==> config.mk <==
export PLATFORM = ihp-sg13g2
export DESIGN_NAME = gemm_cmd_ctrl
export DESIGN_NICKNAME = d
export VERILOG_FILES = /design/src/rtl/gemm_cmd_ctrl.sv
export SDC_FILE = /design/constraint.sdc
export NUM_CORES = 1
export LEC_CHECK = 0
export BUFFER_PORTS_ARGS = -buffer_cell sg13g2_buf_2
export CORE_MARGIN = 17
export CORE_UTILIZATION = 40
export CTS_CLUSTER_DIAMETER = 30
export CTS_CLUSTER_SIZE = 8
export DETAILED_ROUTE_END_ITERATION = 10
export PLACE_DENSITY_LB_ADDON = 0.2
export SYNTH_ARGS = -nofsm -noshare
export SYNTH_HDL_FRONTEND = slang
export SYNTH_SLANG_ARGS = --single-unit
==> constraint.sdc <==
create_clock -name clk -period 2.6 [get_ports clk]
set_clock_uncertainty 0.2 [all_clocks]
set_input_delay 0.13 -clock clk [delete_from_list [all_inputs] [get_ports clk]]
set_output_delay 0.13 -clock clk [all_outputs]
set_load 0.01 [all_outputs]
==> src/rtl/gemm_cmd_ctrl.sv <==
// rtl/gemm_cmd_ctrl.sv - GEMM command queue and accelerator handshake controller (optional watchdog: GEMM_CMD_WATCHDOG_EN)
module gemm_cmd_ctrl #(
    parameter int DEPTH          = 4,
    parameter int TIMEOUT_CYCLES = 1023
) (
    input  logic                       clk,
    input  logic                       rst,
    input  logic                       gemm_valid,
    input  logic [31:0]                gemm_rdata1,
    input  logic [31:0]                gemm_rdata2,
    output logic                       gemm_done,
    output logic                       acc_start,
    output logic [31:0]                acc_op_a,
    output logic [31:0]                acc_op_b,
    input  logic                       acc_ready,
    input  logic                       acc_finish,
    output logic [$clog2(DEPTH):0]     cmd_count,
    output logic                       q_ovf,
    output logic                       gemm_err
);
    localparam int AW = $clog2(DEPTH);
    localparam int CW = AW + 1;

    typedef enum logic [1:0] {
        IDLE  = 2'd0,
        ISSUE = 2'd1,
        BUSY  = 2'd2,
        DONE  = 2'd3
    } state_t;

    state_t         state, state_nxt;
    logic [63:0]    mem [DEPTH];
    logic [AW-1:0]  wr_ptr, rd_ptr;
    logic [63:0]    head;
    logic           full, push, pop, wd_expire;

    assign full = (cmd_count == CW'(DEPTH));
    assign push = gemm_valid && !full;
    assign pop  = (state == ISSUE) && acc_ready;
    assign head = mem[rd_ptr];

    // Operands come straight from the queue head, which cannot move until the pop
    assign acc_start = (state == ISSUE);
    assign acc_op_a  = (state == ISSUE) ? head[63:32] : 32'd0;
    assign acc_op_b  = (state == ISSUE) ? head[31:0]  : 32'd0;
    assign gemm_done = (state == DONE);

    // Command storage; contents need no reset because occupancy gates every read
    always_ff @(posedge clk) begin
        if (push) begin
            mem[wr_ptr] <= {gemm_rdata1, gemm_rdata2};
        end
    end

    // Queue pointers and occupancy; pointers wrap naturally at the power-of-two depth
    always_ff @(posedge clk or posedge rst) begin
        if (rst) begin
            wr_ptr    <= '0;
            rd_ptr    <= '0;
            cmd_count <= '0;
        end else begin
            if (push) wr_ptr <= wr_ptr + 1'b1;
            if (pop)  rd_ptr <= rd_ptr + 1'b1;
            case ({push, pop})
                2'b10:   cmd_count <= cmd_count + 1'b1;
                2'b01:   cmd_count <= cmd_count - 1'b1;
                default: cmd_count <= cmd_count;
            endcase
        end
    end

    // Sticky overflow flag: a command was dropped because the queue was full
    always_ff @(posedge clk or posedge rst) begin
        if (rst) begin
            q_ovf <= 1'b0;
        end else if (gemm_valid && full) begin
            q_ovf <= 1'b1;
        end
    end

`ifdef GEMM_CMD_WATCHDOG_EN
    localparam int WW = $clog2(TIMEOUT_CYCLES + 1);
    logic [WW-1:0] wd_cnt;

    assign wd_expire = (state == BUSY) && (wd_cnt == WW'(TIMEOUT_CYCLES - 1));

    // Watchdog counts cycles spent in BUSY, restarting from zero on every entry
    always_ff @(posedge clk or posedge rst) begin
        if (rst) begin
            wd_cnt <= '0;
        end else if (state != BUSY) begin
            wd_cnt <= '0;
        end else begin
            wd_cnt <= wd_cnt + 1'b1;
        end
    end

    // Sticky error: the accelerator never finished within the watchdog limit
    always_ff @(posedge clk or posedge rst) begin
        if (rst) begin
            gemm_err <= 1'b0;
        end else if (wd_expire && !acc_finish) begin
            gemm_err <= 1'b1;
        end
    end
`else
    assign wd_expire = 1'b0;
    assign gemm_err  = 1'b0;
`endif

    // State register
    always_ff @(posedge clk or posedge rst) begin
        if (rst) begin
            state <= IDLE;
        end else begin
            state <= state_nxt;
        end
    end

    // Next state; an incoming push counts so the first issue follows its capture directly
    always_comb begin
        state_nxt = state;
        case (state)
            IDLE:    if (cmd_count != '0 || push) state_nxt = ISSUE;
            ISSUE:   if (acc_ready) state_nxt = BUSY;
            BUSY:    if (acc_finish || wd_expire) state_nxt = DONE;
            DONE:    state_nxt = IDLE;
            default: state_nxt = IDLE;
        endcase
    end
endmodule

Word level (Yosys, flattened, before mapping):

Memory sizes are Yosys's and may differ from the RTL's.
Index checks and enable logic that the tools add are counted.

* bitwise operators: 0
* magnitude comparators: 0
* equality and inequality tests: 9
* shifts and indexed selects: 0
* $mul: 0
* reduce and logical (&&, ||, !) cells: 9
* muxes and demuxes: 9
* add/sub/neg operators: 4
* div/mod/pow operators: 0

Operators by type and width (count)
* $mux W32: 2
* $pmux W2 S4: 1
* $eq A2 B2 Y1 const B: 3
* $mux W2: 3
* $pmux W3 S2: 1
* $add A2 B1 Y2 const B: 2
* $eq A2 B1 Y1 const B: 2
* $ne A2 B2 Y1 const B: 2
* $add A3 B1 Y3 const B: 1
* $eq A3 B3 Y1 const B: 1
* $logic_and A1 B1 Y1: 3
* $reduce_and A3 Y1: 1
* $reduce_bool A3 Y1: 1
* $sub A3 B1 Y3 const B: 1
* $logic_not A2 Y1: 1
* $mux W1: 2
* $ne A2 B1 Y1 const B: 1
* $reduce_bool A2 Y1: 1
* $logic_not A1 Y1: 1
* $logic_or A1 B1 Y1: 1

* word-level logic and storage cells: 37
* input bits: 69
* latch bits: 0
* bits in read-only memories: 0
* memory bits (writable): 256
* memories: 1
* register bits after elaboration: 10
* output and inout port bits: 71

Memories
* mem: words 4, width 64, rd ports 1, clocked after memory_dff 0, write ports 1, line 32 `logic [63:0] mem [DEPTH];`

Depth between registers and ports, before layout:

Gate-level depths: netlist of the first run.

* depth in word-level cells: 6
* mapped depth: 8
* depth with buffers taken out: 4

Worst setup path before layout of the first run:

No wires, ideal clock.

* path type: reg2reg
* start point: register cmd_count[1]
* end point: memory mem[0][0]
* clock period less this slack: 1.329 ns
* cell stages (with the launch flop): 9
* path buffers: 4
* path slack: 1.271 ns
* data required time: 2.278 ns
* library setup time: 0.122 ns
* data arrival time: 1.007 ns
* cells stage by stage: dfrbpq_1 -> buf_8 -> nand2b_2 -> o21ai_1 -> buf_4 -> nor3_2 -> buf_16 -> buf_16 -> mux2_1

* word-level cells in the longest chain between the ends: 5

Ends and longest elaborated chain
* start: declaration: line 17 `output logic [$clog2(DEPTH):0] cmd_count,`
* start signal: assignment: line 65 `2'b10: cmd_count <= cmd_count + 1'b1;`
* start signal: assignment: line 66 `2'b01: cmd_count <= cmd_count - 1'b1;`
* start signal: assignment: line 67 `default: cmd_count <= cmd_count;`
* $eq A3 B3 Y1: line 37 `assign full = (cmd_count == CW'(DEPTH));`
* $logic_not A1 Y1: line 38 `assign push = gemm_valid && !full;`
* $logic_and A1 B1 Y1: line 38
* $mux W1: line 50 `if (push) begin`
* $mux W1 (implied by the code): line 51 `mem[wr_ptr] <= {gemm_rdata1, gemm_rdata2};`
* end: declaration: line 32

Every way passes these cells.

Worst setup path in the final report of the first run:

* start point: register state[0]
* end point: output acc_op_b[5]

* word-level cells in the longest chain between the ends: 2

Ends and longest elaborated chain
* start: declaration: line 31 `state_t state, state_nxt;`
* start signal: assignment: line 116 `state <= state_nxt;`
* $eq A2 B1 Y1: line 45 `assign acc_op_b = (state == ISSUE) ? head[31:0] : 32'd0;`
* $mux W32: line 45
* end: declaration: line 14 `output logic [31:0] acc_op_b,`

Every way passes these cells.

==> results.md, run 1 <==
- Status: complete, but fails checks
- Failing checks: max-fanout violations
- First-pass GRT wire length: 59.6 mm
- RSZ-0062 raised after global routing: false
- Gpl congestion: 0.495
- R2R setup slack: 0.72 ns
- Reg-to-Reg End: mem[0][9]$_DFFE_PP_
- Clock transition at the registers of the reported paths: 0.02 ns
- Detailed Place HPWL: 28.0 mm
- Number of global-route vias before repair: 8,402
- Drt total wl: 38.8 mm
- Initial Utilization: 0.408
- Synth cell types: 28
- Cell Pwr Density: 726 nW/um^2
- Max Cap Viol: 0
- Port Buffer Count: 138
- Critical Path Source: state[0]$_DFFE_PP0P_
- Netlist Area Pre-Place: 22,800 sq um
- CTS tree: built
- Die Height: 273 um
- Yosys warns: 1
- # DRC: 0
- Total CTS buffers: 103
- Tap Cells: 0
- Final period demand of the worst path: 2.18 ns
- Measured slew at the worst slew-check pin: 0.648 ns
- H-tree depth: 4
- Cells after Synth: 757
- Tcrit/Tclk final: 0.838
- TNS Setup: 0 ns
- Max Slew Vio Count: 0
- Final hold violations: 0
- Iteration-0 DRC Markers: 243
- Flops & latches, synth: 266
- Mean Syn Cell Area: 30.1 sq um
- Share of cells above drive strength 1: 0.222
- I/O pin cnt: 140
- N_diodes: 0
- Root Driver: buf_8
- Seq/Total Area, Yosys: 0.572
- Final setup viols: 0
- Post-CTS Resized: 0
- Skew-Pair Late Insertion Delay: 0.40 ns
- DIE AREA: 74,400 sq um
- HP Start: q_ovf$_DFFE_PP0P_
- Clk sink count: 266
- Reg2Reg Depth: 5
- FP Rows: 62
- Setup crit start kind: register
- CP cell instances: nor2b_1 -> buf_2 -> buf_1 -> and2_1 -> buf_2
- P_leak: 1820 nW
- Drt first pass iters: 4
- Die Width: 273 um
- Critical-path maximum fanout: 8
- Nets: 1,421
- R2r startpoint: cmd_count[1]$_DFFE_PP0P_
- Fmax: 459 MHz
- Pins over their fanout limit: 1
- Post-CTS setup buffers: 0
- CTS Hold Buffers Added: 69
- Hold Crit Class: reg -> reg
- Final hold slack: 0.0778 ns
- Fillcell total: 2,721
- CP arrival: 1.85 ns
- Crit path kind: reg -> out
- Setup crit end kind: primary output
- Slowest stage delay, CP: 0.56 ns
- DR vias: 7,300
- CP Capture Point: acc_op_b[5]
- Peak VDD IR: 6540 uV
- Crit path max-delay family: simple AND/OR/NAND/NOR gates
- Remaining Overflow, GRT: 0
- Average wire per standard cell: 27.3 um
- Bufs on Longest Clock Path: 3
- Worst path slowest cell: nor2b_1
- Core area: 55,800 sq um
- GRT Total Usage: 0.0691
- Initial antenna violation count: 0
- Worst path depth: 5
- Vias per inst: 5.14
- Synth-to-layout area growth: 39.4%
- Routed Antenna Nets: 0
- Worst path buffer plus inverter count: 3
- Pin count of the biggest net entering global routing: 17
- Rel. slew slack: 0.742
- Worst Path Required: 2.27 ns
- Most used cell, CP: buf_2
[cells in the mapped netlist, drive strengths merged]
cell,number,area share
nand2b,4,0.0018
tielo,1,0.00032
mux4,64,0.11
nand3b,2,0.0011
inv,5,0.0014
o21ai,2,0.00080
a221oi,2,0.0013
nand3,3,0.0012
buf,59,0.070
dfrbpq,266,0.57
a21oi,3,0.0012
mux2,256,0.20
nand2,2,0.00064
nor2,3,0.00096
a21o,2,0.0011
and2,67,0.027
nand4,1,0.00048
tiehi,1,0.00032
xnor2,5,0.0032
nor2b,3,0.0012
nor3,6,0.0037
[worst reg2reg max path, delay by kind of cell (launching register included)]
| kind | cells | stage delay [ns] |
|---|---|---|
| AND/OR/NAND/NOR | 2 | 0.55 |
| multiplexers | 1 | 0.22 |
| flip-flops | 1 | 0.23 |
| buffers and inverters | 1 | 0.35 |
| AO/OA/AOI/OAI | 1 | 0.20 |
[cell type report]
cell class                 instances  area, sq um  share of cell area
inverter                           5         30.8            0.000971
timing repair buffer             294         3080              0.0969
clock buffer                     122         5320               0.167
multi-input combinational        425         8120               0.255
tie                              257         1870              0.0587
sequential                       266        13000               0.410
clock inverter                    52          328              0.0103
[registers in the layout (all words and copies together), names as in the netlist]
name and flops:
cmd_count 3, wr_ptr 2, q_ovf 1, state 2
mem 256, rd_ptr 2
[cell families (layout without fill, tap and decap cells)]
group / after synthesis / in the layout / synth area share
buf+inv: 64 / 473 / 0.0716
simple gates: 91 / 91 / 0.0377
mux: 320 / 320 / 0.311
compound gates: 9 / 9 / 0.00438
xor+xnor: 5 / 5 / 0.00318
other cells: 2 / 257 / 0.000637
flops: 266 / 266 / 0.572
[metrics by stage]
stage / utilization / instance area, sq um / cells / worst slack [ns] / power, mW
finish: 0.569 / 31800 / 1421 / 0.420 / 23.1
global route: 0.569 / 31800 / 1421 / 0.0951 / 24.0
CTS: 0.569 / 31800 / 1421 / 0.262 / 23.3
detailed placement: 0.448 / 25000 / 1178 / 0.667 / 14.4
global placement: 0.448 / 25000 / 1178 / 0.604 / 14.4
floorplan: - / 24600 / 1012 / 1.27 / 13.3
[layer usage]
layer   wire, um  GRT usage  part of all wire
Metal5         0          0                 0
Metal4       164          0            0.0042
Metal3     17600      0.116              0.45
Metal2     21100      0.165              0.54
[worst min path at each step]
stage                           endpoint  slack, ns  cells after the start
CTS                 mem[3][51]$_DFFE_PP_       0.07                      3
global route        mem[3][54]$_DFFE_PP_       0.01                      3
floorplan           state[0]$_DFFE_PP0P_       0.04                      2
global placement       q_ovf$_DFFE_PP0P_       0.08                      1
detailed placement     q_ovf$_DFFE_PP0P_       0.08                      1
finish                 q_ovf$_DFFE_PP0P_       0.08                      1
[cells in the final DEF (no fill, tap or decap), types with 3 or more instances in the layout]
master,n
nand2b_1,3
nor2b_1,3
a21oi_1,3
inv_2,27
xnor2_1,5
nor3_2,4
dlygate4sd3_1,69
and2_1,67
mux4_1,64
dfrbpq_1,266
nor2_1,3
buf_2,158
inv_1,30
buf_16,112
tiehi,256
nand3_1,3
mux2_1,256
buf_8,11
buf_1,64
[power breakdown]
part / total [mW] / switching, mW / internal (mW)
registers: 9.14 / 0.739 / 8.40
logic: 5.25 / 1.93 / 3.32
clock network: 8.68 / 2.10 / 6.58
total: 23.1 / 4.77 / 18.3
Note: power is estimated with default switching activity, not from simulation.
==> run 2, diff against run 1 <==
clock period = 2 ns   (was 2.6 ns; I/O delays follow)
==> results.md, run 2 (synthesized netlist as in run 1, its figures left out) <==
- CTS tree: built (unchanged)
- Routed Antenna Nets: 0 (unchanged)
- Initial Utilization: 0.408 (unchanged)
- Total CTS buffers: 99 (was 103)
- Sequential cell area: 13,000 sq um (about the same)
- Gpl congestion: 0.496 (was 0.495)
- Most common cell after layout, fill and taps aside: dfrbpq_1 (unchanged)
- Tap Cells: 0 (unchanged)
- RSZ-0062 raised after global routing: false (unchanged)
- GRT Total Usage: 0.0704 (was 0.0691)
- Bufs on Longest Clock Path: 3 (unchanged)
- Setup crit start kind: register (unchanged)
- N_diodes: 0 (unchanged)
- Average wire per standard cell: 27.6 um (was 27.3 um)
- CP cell instances: buf_1 -> buf_2 -> mux4_1 -> and2_1 -> buf_2 (was nor2b_1 -> buf_2 -> buf_1 -> and2_1 -> buf_2)
- Hold Path Cell Cnt: 3 (was 1)
- Worst path depth: 5 (unchanged)
- P_leak: 1810 nW (was 1820 nW)
- Synth-to-layout area growth: 40.0% (was 39.4%)
- Setup crit end kind: primary output (unchanged)
- Final Total Pwr: 30.3 mW (was 23.1 mW)
- Tcrit/Tclk final: 0.900
- Die Width: 273 um (unchanged)
- Final period demand of the worst path: 1.80 ns
- Skew-Pair Late Insertion Delay: 0.39 ns (was 0.40 ns)
- Max Slew Vio Count: 0 (unchanged)
- Initial antenna violation count: 0 (unchanged)
- Rel. slew slack: 0.841 (was 0.742)
- Drt total wl: 39.3 mm (was 38.8 mm)
- Worst path slowest cell: mux4_1 (was nor2b_1)
- Metal4 Wirelength: 104 um (was 164 um)
- Largest regs: mem (256), cmd_count (3) (unchanged)
- Detailed Place HPWL: 28.1 mm (was 28.0 mm)
- Root Driver: buf_8 (unchanged)
- Post-CTS setup buffers: 0 (unchanged)
- Worst Path Required: 1.70 ns (was 2.27 ns)
- Measured slew at the worst slew-check pin: 0.400 ns (was 0.648 ns)
- Iteration-0 DRC Markers: 205 (was 243)
- Area of the multi-input gates: 8120 sq um (unchanged)
- Final hold slack: 0.0823 ns (was 0.0778 ns)
- TNS Setup: 0 ns (unchanged)
- Remaining Overflow, GRT: 0 (unchanged)
- WL Metal2: 20.9 mm (was 21.1 mm)
- Max Cap Viol: 0 (unchanged)
- Status: complete, but fails checks (unchanged)
- FP Rows: 62 (unchanged)
- Fillcell total: 2,758 (was 2,721)
- Die Height: 273 um (unchanged)
- I/O pin cnt: 140 (unchanged)
- Dpl ws: 0.202 ns (was 0.667 ns)
- Core area: 55,800 sq um (unchanged)
- Fmax: 555 MHz
- Pin count of the biggest net entering global routing: 17 (unchanged)
- Pins over their fanout limit: 1 (unchanged)
- Reg2Reg Depth: 6 (was 5)
- Most frequent cells in the layout: dfrbpq_1 (265), mux2_1 (256), tiehi (256) (was dfrbpq_1 (266), mux2_1 (256), tiehi (256))
- CP arrival: 1.50 ns (was 1.85 ns)
- Port Buffer Count: 138 (unchanged)
- Number of global-route vias before repair: 8,488 (was 8,402)
- Most flops, register: mem (unchanged)
- Metal3 routed WL: 18.3 mm (was 17.6 mm)
- Crit path kind: reg -> out (unchanged)
- Clock transition at the registers of the reported paths: 0.02 ns (about the same)
- Failing checks: max-fanout violations (unchanged)
- DIE AREA: 74,400 sq um (unchanged)
- First-pass GRT wire length: 60.9 mm (was 59.6 mm)
- Share of cells above drive strength 1: 0.231 (was 0.222)
- H-tree depth: 4 (unchanged)
- Clk sink count: 266 (unchanged)
- Drt first pass iters: 4 (unchanged)
- Number of flip-flops in the largest register: 256 (unchanged)
- # DRC: 0 (unchanged)
- Cell Pwr Density: 948 nW/um^2 (was 726 nW/um^2)
- Final setup viols: 0 (unchanged)
- Nets: 1,418 (was 1,421)
- Worst path buffer plus inverter count: 3 (unchanged)
- Most used cell, CP: buf_2 (unchanged)
- Slowest stage delay, CP: 0.30 ns (was 0.56 ns)
- Setup ws final: 0.199 ns (was 0.420 ns)
- Hold Crit Class: in -> reg (was reg -> reg)
- Critical-path maximum fanout: 8 (unchanged)
- DR vias: 7,306 (was 7,300)
- Crit path max-delay family: buffers and inverters (was simple AND/OR/NAND/NOR gates)
- Peak VDD IR: 17,400 uV (was 6540 uV)
- Vias per inst: 5.13 (was 5.14)
- Final hold violations: 0 (unchanged)
[run 2: cell count changes in the layout (fill, tap and decap cells not counted), sizes merged]
cell  previous run  this run
inv             57        53
buf            347       353
[run 2: power breakdown]
part | total (mW) | switching, mW | internal, mW
registers | 11.9 | 0.960 | 10.9
logic | 6.85 | 2.52 | 4.33
clock network | 11.5 | 2.79 | 8.73
total | 30.3 | 6.27 | 24.0
[run 2: what timing repair did]
action / CTS / global route
resized for setup: 1 / 5
endpoints found under the hold margin: 269 / 0
setup endpoints to repair: 1 / 33
hold buffers: 69 / 0
[run 2: per-layer routing]
metal	up-vias	share of wire	track usage
Metal2	3235	0.53	0.165
Metal4	0	0.0026	0
Metal3	15	0.47	0.121
Metal1	4056	-	-
Metal5	-	0	0
[run 2: worst paths after layout]
path / from / end / slack [ns]
setup / recovery: rd_ptr[0]$_DFFE_PP0P_ / acc_op_b[0] / 0.20
hold / removal: gemm_rdata1[30] / mem[0][62]$_DFFE_PP_ / 0.08
setup reg to reg: cmd_count[1]$_DFFE_PP0P_ / mem[3][57]$_DFFE_PP_ / 0.23
hold reg to reg: q_ovf$_DFFE_PP0P_ / q_ovf$_DFFE_PP0P_ / 0.11
max in group asynchronous: rst / wr_ptr[1]$_DFFE_PP0P_ / 1.14
min in group asynchronous: rst / state[0]$_DFFE_PP0P_ / 0.19
[run 2: worst reg2reg max path: stages, from the launching register on]
cell	delay, ns
dfrbpq_1	0.24
nand2b_2	0.13
o21ai_1	0.20
nor3_2	0.26
buf_1	0.21
buf_2	0.22
mux2_1	0.20
[run 2: final cells by class]
cell class / count / area share
clock buffer: 127 / 0.170
clock inverter: 48 / 0.0101
inverter: 5 / 0.000967
multi-input combinational: 425 / 0.254
sequential: 266 / 0.408
tie: 257 / 0.0585
timing repair buffer: 295 / 0.0972
[run 2: per-stage QoR]
step                      cell area, sq um  std cells   util
after floorplan                      24600       1012      -
after detailed placement             25000       1179  0.448
after CTS                            31900       1423  0.572
final                                31900       1423  0.572
after global placement               25000       1179  0.448
after global routing                 31900       1423  0.572
==> run 3, diff against run 2 <==
CORE_ASPECT_RATIO = 1.25   (was unset)
==> results.md, run 3 (synthesized netlist as in run 1, its figures left out) <==
- Status: complete, but fails checks (unchanged)
- Failing checks: max-fanout violations (unchanged)
- Pin count of the biggest net entering global routing: 17 (unchanged)
- Largest regs: mem (256), cmd_count (3) (unchanged)
- CTS tree: built (unchanged)
- DIE AREA: 74,500 sq um (was 74,400 sq um)
- TNS Setup: 0 ns (unchanged)
- Routed Antenna Nets: 0 (unchanged)
- Measured slew at the worst slew-check pin: 0.392 ns (was 0.400 ns)
- GRT Total Usage: 0.0698 (was 0.0704)
- Clk sink count: 266 (unchanged)
- FP Rows: 70 (was 62)
- Root Driver: buf_8 (unchanged)
- Cell-internal power: 22.8 mW (was 24.0 mW)
- WL Metal2: 21.8 mm (was 20.9 mm)
- Pins over their fanout limit: 1 (unchanged)
- Switching Fraction: 0.209 (was 0.207)
- Core area: 56,400 sq um (was 55,800 sq um)
- Nets: 1,410 (was 1,418)
- RSZ-0062 raised after global routing: false (unchanged)
- Detailed Place HPWL: 28.2 mm (was 28.1 mm)
- Number of global-route vias before repair: 8,229 (was 8,488)
- Flop pwr share: 0.413 (was 0.393)
- Switch Pwr: 6.01 mW (was 6.27 mW)
- Number of flip-flops in the largest register: 256 (unchanged)
- Initial antenna violation count: 0 (unchanged)
- Initial Utilization: 0.404 (was 0.408)
- P_leak: 1880 nW (was 1810 nW)
- H-tree depth: 4 (unchanged)
- HP Start: q_ovf$_DFFE_PP0P_ (was gemm_rdata1[30])
- Most common cell after layout, fill and taps aside: dfrbpq_1 (unchanged)
- Drt total wl: 39.1 mm (was 39.3 mm)
- Most frequent cells in the layout: dfrbpq_1 (265), mux2_1 (256), tiehi (256) (unchanged)
- Setup crit start kind: register (unchanged)
- R2r startpoint: cmd_count[1]$_DFFE_PP0P_ (unchanged)
- Bufs on Longest Clock Path: 3 (unchanged)
- Power share of the clock group: 0.345 (was 0.381)
- Skew-Pair Late Insertion Delay: 0.39 ns (about the same)
- Average wire per standard cell: 28.1 um (was 27.6 um)
- Gpl congestion: 0.490 (was 0.496)
- Hold endpoint: q_ovf$_DFFE_PP0P_ (was mem[0][62]$_DFFE_PP_)
- Final Non-Filler Cells: 1,393 (was 1,423)
- Tap Cells: 0 (unchanged)
- Synth-to-layout area growth: 36.7% (was 40.0%)
- I/O pin cnt: 140 (unchanged)
- Hold Path Cell Cnt: 1 (was 3)
- Iteration-0 DRC Markers: 234 (was 205)
- Worst Path Required: 1.70 ns (about the same)
- Die Height: 301 um (was 273 um)
- Metal3 routed WL: 17.0 mm (was 18.3 mm)
- # DRC: 0 (unchanged)
- Fillcell total: 2,796 (was 2,758)
- Share of cells above drive strength 1: 0.219 (was 0.231)
- Most flops, register: mem (unchanged)
- Remaining Overflow, GRT: 0 (unchanged)
- Final period demand of the worst path: 1.83 ns (was 1.80 ns)
- Reg-to-Reg End: mem[0][7]$_DFFE_PP_ (was mem[3][57]$_DFFE_PP_)
- Placed instance count: 1,178 (was 1,179)
- Combinational power share: 0.242 (was 0.226)
- Crit path kind: reg -> out (unchanged)
- Fmax: 546 MHz (was 555 MHz)
- Critical-path maximum fanout: 8 (unchanged)
- First-pass GRT wire length: 59.7 mm (was 60.9 mm)
- Clock transition at the registers of the reported paths: 0.02 ns (about the same)
- Hold Crit Class: reg -> reg (was in -> reg)
- Rel. slew slack: 0.844 (was 0.841)
- Final setup viols: 0 (unchanged)
- Max Slew Vio Count: 0 (unchanged)
- Max Cap Viol: 0 (unchanged)
- Setup crit end kind: primary output (unchanged)
- Final hold slack: 0.0821 ns (was 0.0823 ns)
- DR vias: 7,211 (was 7,306)
- Tcrit/Tclk final: 0.915 (was 0.900)
- Post-CTS setup buffers: 0 (unchanged)
- Die Width: 248 um (was 273 um)
- CP arrival: 1.53 ns (was 1.50 ns)
- Cell Pwr Density: 923 nW/um^2 (was 948 nW/um^2)
- Final hold violations: 0 (unchanged)
- Total CTS buffers: 92 (was 99)
- Drt first pass iters: 4 (unchanged)
- Port Buffer Count: 138 (unchanged)
- R2R setup slack: 0.28 ns (was 0.23 ns)
- Vias per inst: 5.18 (was 5.13)
- N_diodes: 0 (unchanged)
- Metal4 Wirelength: 313 um (was 104 um)
- Peak VDD IR: 19,900 uV (was 17,400 uV)
- Reg2Reg Depth: 6 (unchanged)
run 3: cell count changes in the layout (fill, tap and decap cells not counted):
cell    change
buf_4       +9
buf_8       +3
inv_4       -3
buf_16     -16
inv_2       -6
buf_2      -11
buf_1       -6
run 3: timing repair:
action | 4_1_cts | 5_1_grt
endpoints found under the hold margin | 275 | 0
resized for setup | 1 | 2
setup endpoints to repair | 1 | 16
hold buffers | 69 | 0
run 3: worst max-delay path by stage:
stage | startpoint | end | slack [ns] | depth (start not counted)
after floorplan | cmd_count[1]$_DFFE_PP0P_ | mem[0][0]$_DFFE_PP_ | 0.67 | 8
after global placement | cmd_count[1]$_DFFE_PP0P_ | mem[0][7]$_DFFE_PP_ | 0.31 | 6
after detailed placement | cmd_count[1]$_DFFE_PP0P_ | mem[3][41]$_DFFE_PP_ | 0.26 | 6
after CTS | rd_ptr[1]$_DFFE_PP0P_ | acc_op_a[5] | 0.1 | 5
after global routing | rd_ptr[1]$_DFFE_PP0P_ | acc_op_a[5] | 0.04 | 5
final | rd_ptr[1]$_DFFE_PP0P_ | acc_op_a[5] | 0.17 | 5
run 3: final cells by class:
| cell class | instances | area [sq um] | share of cell area |
|---|---|---|---|
| clock buffer | 107 | 4610 | 0.148 |
| tie | 257 | 1870 | 0.0599 |
| multi-input combinational | 425 | 8120 | 0.260 |
| timing repair buffer | 294 | 3260 | 0.104 |
| clock inverter | 39 | 247 | 0.00792 |
| inverter | 5 | 30.8 | 0.000990 |
| sequential | 266 | 13000 | 0.418 |
run 3: per-layer routing:
layer	part of all wire	track usage
Metal5	0	0
Metal2	0.56	0.176
Metal4	0.0080	0
Metal3	0.43	0.110
run 3: power groups by stage:
stage	Clock [mW]	Sequential [mW]	Combinational [mW]
finish	9.91	11.9	6.97
global route	10.3	12.1	7.58
CTS	10.0	11.9	7.12
detailed placement	0	12.0	6.96
global placement	0	11.9	6.93
floorplan	0	11.5	5.79
run 3: per-stage QoR:
| stage | setup slack (ns) | area (sq um) | power, mW | utilization |
|---|---|---|---|---|
| 4_1_cts | 0.0972 | 31200 | 29.0 | 0.553 |
| 6_report | 0.170 | 31200 | 28.8 | 0.553 |
| 3_5_place_dp | 0.256 | 25200 | 18.9 | 0.446 |
| 3_3_place_gp | 0.309 | 25200 | 18.8 | 0.446 |
| 5_1_grt | 0.0400 | 31200 | 30.0 | 0.553 |
| 2_1_floorplan | 0.671 | 24600 | 17.3 | - |
run 3: worst max-delay path, cell delays in order (launching register included):
cell and delay (ns):
dfrbpq_1 0.34, buf_8 0.17, buf_1 0.22, mux4_1 0.23, and2_1 0.10, buf_2 0.08
